==> src/rtl/stream_sink.sv <==
// Stream sink: accepts beats under a configurable ready pattern, checks for an
// incrementing data sequence and flags upstream protocol violations.
module stream_sink #(
  parameter int unsigned G_DATA_SIZE = 8,
  parameter int unsigned G_CNT_SIZE  = 16,
  parameter logic [15:0] G_SEED      = 16'hACE1
) (
  input  logic                   clk_i,
  input  logic                   rst_i,
  input  logic                   s_valid_i,
  output logic                   s_ready_o,
  input  logic [G_DATA_SIZE-1:0] s_data_i,
  input  logic [1:0]             mode_i,
  output logic [G_CNT_SIZE-1:0]  count_o,
  output logic [G_CNT_SIZE-1:0]  err_cnt_o,
  output logic                   proto_err_o
);

  // An all-zero LFSR would lock up, so a zero seed is forced to 1.
  localparam logic [15:0] SEED = (G_SEED == 16'h0000) ? 16'h0001 : G_SEED;

  typedef enum logic [1:0] {
    MODE_ALWAYS = 2'b00,
    MODE_NEVER  = 2'b01,
    MODE_RANDOM = 2'b10,
    MODE_ALT    = 2'b11
  } mode_e;

  logic [15:0]            lfsr_q, lfsr_d;
  logic                   ready_q, ready_d;
  logic [G_DATA_SIZE-1:0] exp_q, exp_d;
  logic [G_CNT_SIZE-1:0]  count_q, count_d;
  logic [G_CNT_SIZE-1:0]  err_q, err_d;
  logic                   proto_q, proto_d;
  logic                   stall_q, stall_d;
  logic [G_DATA_SIZE-1:0] hist_data_q, hist_data_d;
  logic                   feedback;
  logic                   accept;
  logic                   violation;

  always_comb begin
    feedback    = lfsr_q[15] ^ lfsr_q[13] ^ lfsr_q[12] ^ lfsr_q[10];
    lfsr_d      = {lfsr_q[14:0], feedback};
    accept      = s_valid_i & ready_q;

    ready_d = 1'b0;
    case (mode_e'(mode_i))
      MODE_ALWAYS: ready_d = 1'b1;
      MODE_NEVER:  ready_d = 1'b0;
      MODE_RANDOM: ready_d = lfsr_d[0];
      MODE_ALT:    ready_d = ~ready_q;
      default:     ready_d = 1'b0;
    endcase

    count_d = count_q;
    err_d   = err_q;
    exp_d   = exp_q;
    if (accept) begin
      if (count_q != '1) count_d = count_q + 1'b1;
      if (s_data_i == exp_q) begin
        exp_d = exp_q + 1'b1;
      end else begin
        // Resynchronise to the received value so one gap costs one error.
        exp_d = s_data_i + 1'b1;
        if (err_q != '1) err_d = err_q + 1'b1;
      end
    end

    // A stalled beat must be presented again unchanged on the next cycle.
    stall_d     = s_valid_i & ~ready_q;
    hist_data_d = s_data_i;
    violation   = stall_q & (~s_valid_i | (s_data_i != hist_data_q));
    proto_d     = proto_q | violation;
  end

  always_ff @(posedge clk_i or posedge rst_i) begin
    if (rst_i) begin
      lfsr_q      <= SEED;
      ready_q     <= 1'b0;
      exp_q       <= '0;
      count_q     <= '0;
      err_q       <= '0;
      proto_q     <= 1'b0;
      stall_q     <= 1'b0;
      hist_data_q <= '0;
    end else begin
      lfsr_q      <= lfsr_d;
      ready_q     <= ready_d;
      exp_q       <= exp_d;
      count_q     <= count_d;
      err_q       <= err_d;
      proto_q     <= proto_d;
      stall_q     <= stall_d;
      hist_data_q <= hist_data_d;
    end
  end

  assign s_ready_o   = ready_q;
  assign count_o     = count_q;
  assign err_cnt_o   = err_q;
  assign proto_err_o = proto_q;

endmodule

==> config.mk <==
export PLATFORM = asap7
export DESIGN_NAME = stream_sink
export DESIGN_NICKNAME = d
export VERILOG_FILES = /design/src/rtl/stream_sink.sv
export SDC_FILE = /design/constraint.sdc
export NUM_CORES = 1
export LEC_CHECK = 0
export BUFFER_PORTS_ARGS = -buffer_cell BUFx3_ASAP7_75t_R
export CAP_MARGIN = 20
export CORE_MARGIN = 1
export CORE_UTILIZATION = 59
export CORNER = TC
export CTS_BUF_LIST = BUFx8_ASAP7_75t_R
export CTS_CLUSTER_DIAMETER = 25
export DETAILED_ROUTE_END_ITERATION = 10
export PLACE_DENSITY = 0.83
export SLEW_MARGIN = 40
export SYNTH_ARGS = -nofsm -noshare
export SYNTH_HDL_FRONTEND = slang
export SYNTH_SLANG_ARGS = --single-unit
==> constraint.sdc <==
# times in ps, capacitances in fF
create_clock -name clk_i -period 400 [get_ports clk_i]
set_input_delay 40 -clock clk_i [delete_from_list [all_inputs] [get_ports clk_i]]
set_output_delay 40 -clock clk_i [all_outputs]
set_load 1 [all_outputs]
==> flow_metrics.env, run 1 <==
export IMPL_run_status="completed"
export IMPL_synth_seq_area_share_pct=55.89
export IMPL_synth_area_leader_cell="DFFASRHQNx1"
export IMPL_crit_fanout=7
export IMPL_synth_top_area_share_pct=55.89
export IMPL_drive_above_1_share_pct=31.36
export IMPL_via_per_inst=5.972
export IMPL_finalCritPeriodShare_pct=79.77
export IMPL_wl_m2_um=249
export IMPL_worstSetupPathType="register to register"
export IMPL_worstReg2RegEnd="count_o[11]"
export IMPL_hp_class="input pin to async pin"
export IMPL_synth_comb_area_leader="XOR/XNOR gates"
export IMPL_max_clock_freq_mhz=3134
export IMPL_fillCellCount=358
export IMPL_rsz0062_at_grt="false"
export IMPL_htree_levels=3
export IMPL_ys_types=24
export IMPL_drt_iter0_drc=77
export IMPL_p_total_w=0.0005846
export IMPL_post_cts_setup_buffers=0
export IMPL_wl_m3_um=388
export IMPL_slowest_delay_ps=81
export IMPL_path_common_cell="OR4x1"
export IMPL_critPathRequiredTime_ps=433
export IMPL_yosys_area_share_simple_pct=14.95
export IMPL_syn_area_um2=45.45
export IMPL_layout_min_cycle_time_ps=319.1
export IMPL_dp_hpwl_um=544.1
export IMPL_postRouteWirelength_um=731
export IMPL_tritoncts="done"
export IMPL_initial_core_util_pct=60.13
export IMPL_overflow=0
export IMPL_grt_max_degree=41
export IMPL_area_growth_pct=26.31
export IMPL_routed_wl_m4_um=64
export IMPL_synth_commonest_cells="DFFASRHQNx1, INVx1, XNOR2x2"
export IMPL_antenna_cells=0
export IMPL_core_area_um2=75.58
export IMPL_timing_final_ws_setup_ps=80.92
export IMPL_ff2ff_path_depth=5
export IMPL_p_leak_nw=39.99
export IMPL_die_w_um=10.78
export IMPL_grt_usage_pct=8.203
export IMPL_setup_viol=0
export IMPL_root_buffer="BUFx8"
export IMPL_maxCapViolCount=0
export IMPL_final_util_pct=75.95
export IMPL_worst_pin_slew_ps=94.95
export IMPL_place_area_um2=54.05
export IMPL_clk_latency_ps=52
export IMPL_via_count=2801
export IMPL_routabilityCongestion=0.5687
export IMPL_ir_drop_mv=3.328
export IMPL_dp_slack_ps=79.28
export IMPL_clkTransAtPathRegs_ps=14
export IMPL_slew_violations=0
export IMPL_numClockSinks=67
export IMPL_die_h_um=10.78
export IMPL_maxSlewHeadroom_pct=70.33
export IMPL_cp_arrival_ps=352
export IMPL_clock_path_buffers=2
export IMPL_worstSetupEndpointType="register"
export IMPL_numPortBuffers=46
export IMPL_slowest_stage="DFFASRHQNx1"
export IMPL_r2r_start="count_o[0]"
export IMPL_dr_pass1_iters=4
export IMPL_ff2ff_setup_slack_ps=81
export IMPL_power_density_nw_per_um2=10190
export IMPL_drc=0
export IMPL_path_cells="OR5x1 > OR4x1 > OR4x1 > OR3x1 > XNOR2x1"
export IMPL_final_area_um2=57.40
export IMPL_synth_fa_ha_area_share_pct=0
export IMPL_die_area_um2=116.1
export IMPL_setup_tns_ps=0
export IMPL_std_cell_rows=32
export IMPL_grt_pass1_vias=2655
export IMPL_post_drt_wl_per_cell_um=1.559
export IMPL_syn_inst=270
export IMPL_final_antenna_net_count=0
export IMPL_synth_compound_area_share_pct=6.128
export IMPL_layout_nets=415
export IMPL_hold_violations=0
export IMPL_synth_area_top_cells="DFFASRHQNx1, XNOR2x2, INVx1"
export IMPL_ys_seq_elements=67
export IMPL_synth_xor_area_share_pct=16.84
export IMPL_synth_most_common_cell="DFFASRHQNx1"
export IMPL_synth_flop_cell="DFFASRHQNx1"
export IMPL_ioPinCount=47
export IMPL_synth_warnings=1
export IMPL_syn_avg_cell_area_um2=0.1683
export IMPL_fin_worst_skew_ps=2.585
export IMPL_synthArstFlopShare_pct=100.0
export IMPL_worstSetupStartpointType="register"
export IMPL_cts_buffers=9
export IMPL_grt_pass1_wl_um=1195
-- metrics by stage --
| stage | hold slack, ps | std cells |
|---|---|---|
| detailed placement | 46.94 | 444 |
| finish | 4.924 | 469 |
| CTS | 11.24 | 466 |
| global placement | 47.10 | 444 |
| global route | 2.809 | 469 |
| floorplan | 29.62 | 336 |
-- worst max path at each step --
stage / from / endpoint
2_1_floorplan: rst_i / lfsr_q[0]
3_3_place_gp: count_o[0] / count_o[11]
3_5_place_dp: count_o[0] / count_o[11]
4_1_cts: count_o[0] / count_o[11]
5_1_grt: count_o[0] / count_o[11]
6_report: count_o[0] / count_o[11]
-- power by group --
part	internal, W	switching (W)
sequential	0.000202	0.0000367
combinational	0.0000968	0.0000791
clock	0.000103	0.0000675
-- state kept, by name, summed over array words and instances (netlist names) --
name         count
proto_err_o      1
count_o         16
s_ready_o        1
hist_data_q      8
exp_q            8
lfsr_q          16
stall_q          1
err_cnt_o       16
-- worst max-delay path, delay by kind of cell, from the launching register on --
family / cells / cell delay [ps]
XOR/XNOR: 1 / 14
flip-flops: 1 / 81
AND/OR/NAND/NOR: 4 / 205
-- final cells by class --
| type | instances | area, um2 | area share, % |
|---|---|---|---|
| sequential | 67 | 25.40 | 44.25 |
| inverter | 55 | 2.420 | 4.216 |
| clock buffer | 12 | 2.100 | 3.658 |
| timing repair buffer | 59 | 5.322 | 9.271 |
| clock inverter | 2 | 0.1312 | 0.2286 |
| multi-input combinational | 143 | 17.23 | 30.02 |
| tie | 67 | 2.931 | 5.105 |
| tap | 64 | 1.866 | 3.251 |
-- logic make-up (layout without fill, tap and decap cells) --
logic type / Yosys count / in the layout
XOR/XNOR: 47 / 47
AO/OA/AOI/OAI: 24 / 24
flip-flops: 67 / 67
buffers and inverters: 59 / 128
other: 1 / 67
AND/OR/NAND/NOR: 72 / 72
-- timing repair --
item                                   CTS  global route
hold buffers                             8             1
gates resized for setup                  0             0
setup endpoints to repair                0             0
endpoints found under the hold margin    8             5
-- cell usage in the layout (no fill, tap or decap) --
cell and instances:
OA21x2 7, OR4x1 13, AOI21x1 9, OR3x1 12, XNOR2x1 8, BUFx3 48, INVx1 54, XNOR2x2 27
AOI211x1 2, INVx2 2, OR5x1 6, AO21x1 1, XOR2x2 12, OA211x2 1, BUFx8 12, BUFx2 9
BUFx12 2, NAND2x1 4, NOR2x1 12, DFFASRHQNx1 67, INVx3 1, OAI21x1 4, TIEHIx1 67, AND4x1 7
AND2x2 5, AND3x1 11, OR2x2 1, AND5x1 1
-- per-layer routing --
metal	vias to the layer above	share of wire (%)	GRT usage (%)
M3	167	53	16.51
M1	1048	-	-
M7	-	0	0
M4	36	8.8	2.496
M2	1550	34	18.21
M5	0	3.8	3.259
M6	0	0	0
No activity file was read; power rests on OpenSTA's default activity.
==> run 2: changes to the inputs <==
ABC_AREA = 1   (was unset)
CORE_UTILIZATION = 55   (was 59)
PLACE_DENSITY = 0.8   (was 0.83)
clock period = 280 ps   (was 400 ps; I/O delays follow)
==> run 2 against run 1 <==
Against the previous run: register-to-register slack got worse by 70 ps; combinational power increased by 51%; wire length increased by 12%.
==> flow_metrics.env, run 2 <==
export IMPL_wl_m3_um=416
export IMPL_slowest_stage="DFFASRHQNx1"
export IMPL_run_status="completed"
export IMPL_wl_m2_um=320
export IMPL_fin_cells=587
export IMPL_drc=0
export IMPL_overflow=0
export IMPL_core_area_um2=96.58
export IMPL_finalCritPeriodShare_pct=96.22
export IMPL_root_buffer="BUFx8"
export IMPL_hold_violations=0
export IMPL_setup_viol=0
export IMPL_worstSetupEndpointType="register"
export IMPL_htree_levels=3
export IMPL_place_area_um2=64.82
export IMPL_worstSetupStartpointType="register"
export IMPL_via_count=3345
export IMPL_std_cell_rows=36
export IMPL_dp_cells=551
export IMPL_clock_path_buffers=2
export IMPL_layout_min_cycle_time_ps=269.4
export IMPL_die_w_um=11.98
export IMPL_critPathRequiredTime_ps=315
export IMPL_ioPinCount=47
export IMPL_via_per_inst=5.698
export IMPL_fin_worst_skew_ps=3.672
export IMPL_p_leak_nw=52.22
export IMPL_final_area_um2=69.08
export IMPL_cp_arrival_ps=305
export IMPL_slowest_delay_ps=67
export IMPL_dp_hpwl_um=642.6
export IMPL_routed_wl_m4_um=60
export IMPL_synthArstFlopShare_pct=100.0
export IMPL_synth_warnings=1
export IMPL_die_h_um=11.98
export IMPL_post_cts_setup_buffers=0
export IMPL_area_growth_pct=26.15
export IMPL_power_density_nw_per_um2=11340
export IMPL_dr_pass1_iters=2
export IMPL_timing_final_ws_setup_ps=10.57
export IMPL_fillCellCount=464
export IMPL_syn_inst=356
export IMPL_max_clock_freq_mhz=3712
export IMPL_numPortBuffers=46
export IMPL_holdWs_ps=5.468
export IMPL_ys_types=27
export IMPL_grt_usage_pct=7.249
export IMPL_syn_area_um2=54.76
export IMPL_initial_core_util_pct=56.70
export IMPL_synth_commonest_cells="DFFASRHQNx1, INVx1, NAND2x1"
export IMPL_maxCapViolCount=0
export IMPL_hp_class="input pin to async pin"
export IMPL_synth_flop_cell="DFFASRHQNx1"
export IMPL_drt_iter0_drc=82
export IMPL_synth_most_common_cell="DFFASRHQNx1"
export IMPL_syn_avg_cell_area_um2=0.1538
export IMPL_post_drt_wl_per_cell_um=1.399
export IMPL_path_cells="NOR2x2 > NAND2x2 > NOR2x2 > NAND2x2 > NOR2x2 > INVx4 > NAND2x2 > BUFx6f > XOR2x2"
export IMPL_ir_drop_mv=6.342
export IMPL_grt_max_degree=29
export IMPL_synth_area_leader_cell="DFFASRHQNx1"
export IMPL_synth_seq_area_share_pct=46.38
export IMPL_ys_seq_elements=67
export IMPL_synth_top_area_share_pct=46.38
export IMPL_worst_pin_slew_ps=85.83
export IMPL_grt_pass1_vias=3090
export IMPL_cts_buffers=9
export IMPL_layout_nets=523
export IMPL_setup_tns_ps=0
export IMPL_grt_pass1_wl_um=1387
export IMPL_critPathBufInv=2
export IMPL_slew_violations=0
export IMPL_postRouteWirelength_um=821
export IMPL_crit_family="simple AND/OR/NAND/NOR gates"
export IMPL_clk_latency_ps=54
export IMPL_final_antenna_net_count=0
export IMPL_antenna_cells=0
export IMPL_drive_above_1_share_pct=36.89
export IMPL_tritoncts="done"
export IMPL_routabilityCongestion=0.5559
export IMPL_clkTransAtPathRegs_ps=17
export IMPL_die_area_um2=143.5
export IMPL_top_layer_used="M5"
export IMPL_mostFrequentLayoutCells="DFFASRHQNx1, TIEHIx1, BUFx3, INVx1, NAND2x1"
export IMPL_worstSetupPathType="register to register"
export IMPL_numClockSinks=67
export IMPL_synth_area_top_cells="DFFASRHQNx1, XOR2x2, OAI21x1"
export IMPL_crit_fanout=9
export IMPL_maxSlewHeadroom_pct=73.18
export IMPL_dp_slack_ps=11.01
export IMPL_rsz0062_at_grt="false"
-- run 2: changes by cell type in the layout (fill, tap and decap cells not counted), sizes merged, moves of 13 or more --
cell	previous run	this run
OAI21	4	31
XNOR2	35	19
NOR2	12	34
BUF	71	95
NAND2	4	48
XOR2	12	35
OR4	13	0
-- run 2: cells by family after synthesis --
kind of cell / after synthesis / share of synthesized area (%)
buf+inv: 72 / 6.949
compound gates: 52 / 10.86
flops: 67 / 46.38
simple gates: 110 / 19.91
other cells: 1 / 0.07987
xor+xnor: 54 / 15.81
-- run 2: path summary, 6_finish.rpt --
path	from	end	slack (ps)	cells after the start
max	err_cnt_o[1]	err_cnt_o[0]	11	9
min	rst_i	count_o[14]	5	3
max reg2reg	err_cnt_o[1]	err_cnt_o[0]	11	9
min reg2reg	lfsr_q[0]	lfsr_q[1]	45	1
max in group asynchronous	rst_i	lfsr_q[13]	180	4
min in group clk_i	s_valid_i	stall_q	10	3
-- run 2: through the flow --
stage | power (W) | util (%)
finish | 0.0007832 | 71.53
global placement | 0.0005245 | 67.12
CTS | 0.0007843 | 71.39
floorplan | 0.0004618 | -
detailed placement | 0.0005302 | 67.12
global route | 0.0008093 | 71.53
-- run 2: power breakdown --
| part | total, W | internal (W) | switching, W |
|---|---|---|---|
| clock network | 0.000252 | 0.000126 | 0.000126 |
| registers | 0.000266 | 0.000236 | 0.0000304 |
| logic | 0.000265 | 0.000139 | 0.000126 |
-- run 2: per-layer routing --
layer | vias up | global-route usage, %
M1 | 1316 | -
M2 | 1849 | 16.49
M3 | 151 | 14.51
M4 | 29 | 1.982
M5 | 0 | 2.637
M6 | 0 | 0
M7 | - | 0
-- run 2: final cells by class --
cell class / count / area [um2] / area share, %
tie: 67 / 2.931 / 4.242
tap: 72 / 2.100 / 3.039
sequential: 67 / 25.40 / 36.77
clock buffer: 9 / 1.575 / 2.279
timing repair buffer: 86 / 7.465 / 10.81
inverter: 63 / 2.872 / 4.158
clock inverter: 7 / 1.166 / 1.688
multi-input combinational: 216 / 25.57 / 37.02
-- run 2: worst register-to-register path, stage by stage (launching register included) --
cell and delay, ps:
DFFASRHQNx1 67, NOR2x2 24, NAND2x2 23, NOR2x2 17, NAND2x2 16, NOR2x2 19, INVx4 12, NAND2x2 12
BUFx6f 25, XOR2x2 37
-- run 2: what timing repair did --
action | CTS | global route
gates resized for setup | 0 | 1
hold buffers | 19 | 1
endpoints found under the hold margin | 26 | 1
setup endpoints to repair | 0 | 1
==> run 3: changes to the inputs <==
ABC_AREA = unset   (was 1)
CORE_UTILIZATION = 54   (was 55)
==> run 3 against run 2 <==
Against the previous run: the run now ends with setup timing unresolved; clock power down 7%; clock-buffer cell count up 1; setup slack worse by 27 ps; cell count down 12%; worst hold slack worse by 4.7 ps; via count down 8.3%; die area down 13%; power up 14%; utilization up 3.2 points; first-iteration DRC count up 55%; cell area down 12%; critical path type unchanged; largest cell class is now sequential cells.
==> flow_metrics.env, run 3 (synthesized netlist as in run 1, its figures left out) <==
export IMPL_drive_above_1_share_pct=38.39
export IMPL_die_w_um=11.17
export IMPL_wl_m2_um=266
export IMPL_p_total_w=0.0008894
export IMPL_via_count=3067
export IMPL_root_buffer="BUFx8"
export IMPL_numPortBuffers=46
export IMPL_dp_hpwl_um=597.3
export IMPL_grt_pass1_vias=2981
export IMPL_clock_path_buffers=2
export IMPL_power_frac_comb_pct=38.0
export IMPL_worstSetupEndpointType="register"
export IMPL_hp_class="input pin to register"
export IMPL_maxCapViolCount=0
export IMPL_core_area_um2=81.31
export IMPL_max_clock_freq_mhz=3376
export IMPL_hold_violations=0
export IMPL_routed_wl_m4_um=74
export IMPL_slew_violations=0
export IMPL_grt_usage_pct=8.558
export IMPL_post_drt_wl_per_cell_um=1.578
export IMPL_worst_pin_slew_ps=174.2
export IMPL_crit_fanout=5
export IMPL_cts_buffers=9
export IMPL_violations="setup timing"
export IMPL_holdWs_ps=0.7501
export IMPL_std_cell_rows=33
export IMPL_power_density_nw_per_um2=14640
export IMPL_ff2ff_setup_slack_ps=-16
export IMPL_die_area_um2=124.8
export IMPL_ir_drop_mv=4.293
export IMPL_dp_cells=481
export IMPL_final_common_cell="BUFx3"
export IMPL_initial_core_util_pct=55.89
export IMPL_worstReg2RegEnd="count_o[14]"
export IMPL_postRouteWirelength_um=811
export IMPL_run_status="complete, but fails checks"
export IMPL_layout_min_cycle_time_ps=296.2
export IMPL_routabilityCongestion=0.5425
export IMPL_layout_nets=457
export IMPL_overflow=0
export IMPL_clkTransAtPathRegs_ps=15
export IMPL_tritoncts="done"
export IMPL_worstSetupPathType="register to register"
export IMPL_p_leak_nw=45.22
export IMPL_worstSetupStartpointType="register"
export IMPL_p_seq_share_pct=35.6
export IMPL_final_antenna_net_count=0
export IMPL_die_h_um=11.17
export IMPL_maxSlewHeadroom_pct=45.56
export IMPL_sw_frac_of_total_pct=32.16
export IMPL_min_path_cells=3
export IMPL_grt_pass1_wl_um=1352
export IMPL_whs_endpoint="s_ready_o"
export IMPL_hp_start="mode_i[0]"
export IMPL_drt_iter0_drc=127
export IMPL_area_growth_pct=33.72
export IMPL_r2r_start="count_o[4]"
export IMPL_dp_slack_ps=-16.06
export IMPL_timing_final_ws_setup_ps=-16.17
export IMPL_drc=0
export IMPL_mostFrequentLayoutCells="BUFx3, DFFASRHQNx1, TIEHIx1, INVx1, XNOR2x2"
export IMPL_critPathRequiredTime_ps=315
export IMPL_htree_levels=3
export IMPL_p_int_w=0.0006034
export IMPL_fin_cells=514
export IMPL_dr_pass1_iters=2
export IMPL_cts_repair_resized=0
export IMPL_clk_latency_ps=53
export IMPL_ioPinCount=47
export IMPL_antenna_cells=0
export IMPL_setup_viol=17
export IMPL_rsz0062_at_grt="true"
export IMPL_cp_arrival_ps=331
export IMPL_ff2ff_path_depth=5
export IMPL_via_per_inst=5.967
export IMPL_finalCritPeriodShare_pct=105.8
export IMPL_numClockSinks=67
export IMPL_grt_max_degree=38
export IMPL_wl_m3_um=433
export IMPL_fin_worst_skew_ps=3.369
export IMPL_p_switching_w=0.0002860
export IMPL_power_share_clock_pct=26.3
run 3: cell count changes in the layout (fill, tap and decap cells not counted), moves of 6 or more:
cell / change
NOR2x1: -18
OAI21x1: -27
OR5x1: +6
NAND2x2: -11
XNOR2x2: +8
XOR2x2: -23
XNOR2x1: +8
NAND2x1: -33
BUFx3: +22
AO21x1: -7
OR4x1: +13
run 3: worst max-delay path by stage:
stage / startpoint / end / cells after the start
after floorplan: count_o[0] / count_o[11] / 5
after global placement: count_o[4] / count_o[11] / 5
after detailed placement: count_o[4] / count_o[11] / 5
after CTS: count_o[4] / count_o[9] / 5
after global routing: count_o[4] / count_o[7] / 5
final: count_o[4] / count_o[14] / 5
run 3: timing repair:
item                                    4_1_cts  5_1_grt
setup buffers                                 0        2
pin swaps                                    10        1
hold buffers                                 15        0
hold endpoints to repair                      9        0
cloned                                        1        0
endpoints found under the setup margin       22       22
run 3: cell type report:
class	count	area, um2
clock buffer	10	1.750
tie	67	2.931
sequential	67	25.40
multi-input combinational	144	17.39
tap	66	1.925
inverter	55	2.420
fill	389	20.54
clock inverter	5	0.3645
timing repair buffer	100	8.588
run 3: power groups by stage:
stage / Sequential, W / Clock, W / Combinational (W)
6_report: 0.000317 / 0.000234 / 0.000338
5_1_grt: 0.000320 / 0.000246 / 0.000354
4_1_cts: 0.000317 / 0.000236 / 0.000335
3_5_place_dp: 0.000322 / 0 / 0.000329
3_3_place_gp: 0.000320 / 0 / 0.000325
2_1_floorplan: 0.000337 / 0 / 0.000170
run 3: worst max-delay path: stages, from the launching register on:
cell and delay, ps:
DFFASRHQNx1 60, OR5x1 60, OR4x1 56, OR3x1 34, OR4x1 38, XNOR2x2 29
run 3: layer usage:
layer / part of all wire (%) / global-route usage (%) / vias up
M7: 0 / 0 / -
M6: 0 / 0 / 0
M5: 4.4 / 3.608 / 0
M4: 9.1 / 2.727 / 43
M3: 53 / 18.06 / 193
M2: 33 / 17.59 / 1698
M1: - / - / 1133
run 3: through the flow:
step | TNS [ps] | utilization [%] | area, um2
2_1_floorplan | -257.8 | - | 48.39
3_3_place_gp | -58.94 | 70.43 | 57.27
3_5_place_dp | -129.5 | 70.43 | 57.27
4_1_cts | -115.2 | 74.52 | 60.59
5_1_grt | -260.1 | 74.74 | 60.77
6_report | -150.1 | 74.74 | 60.77
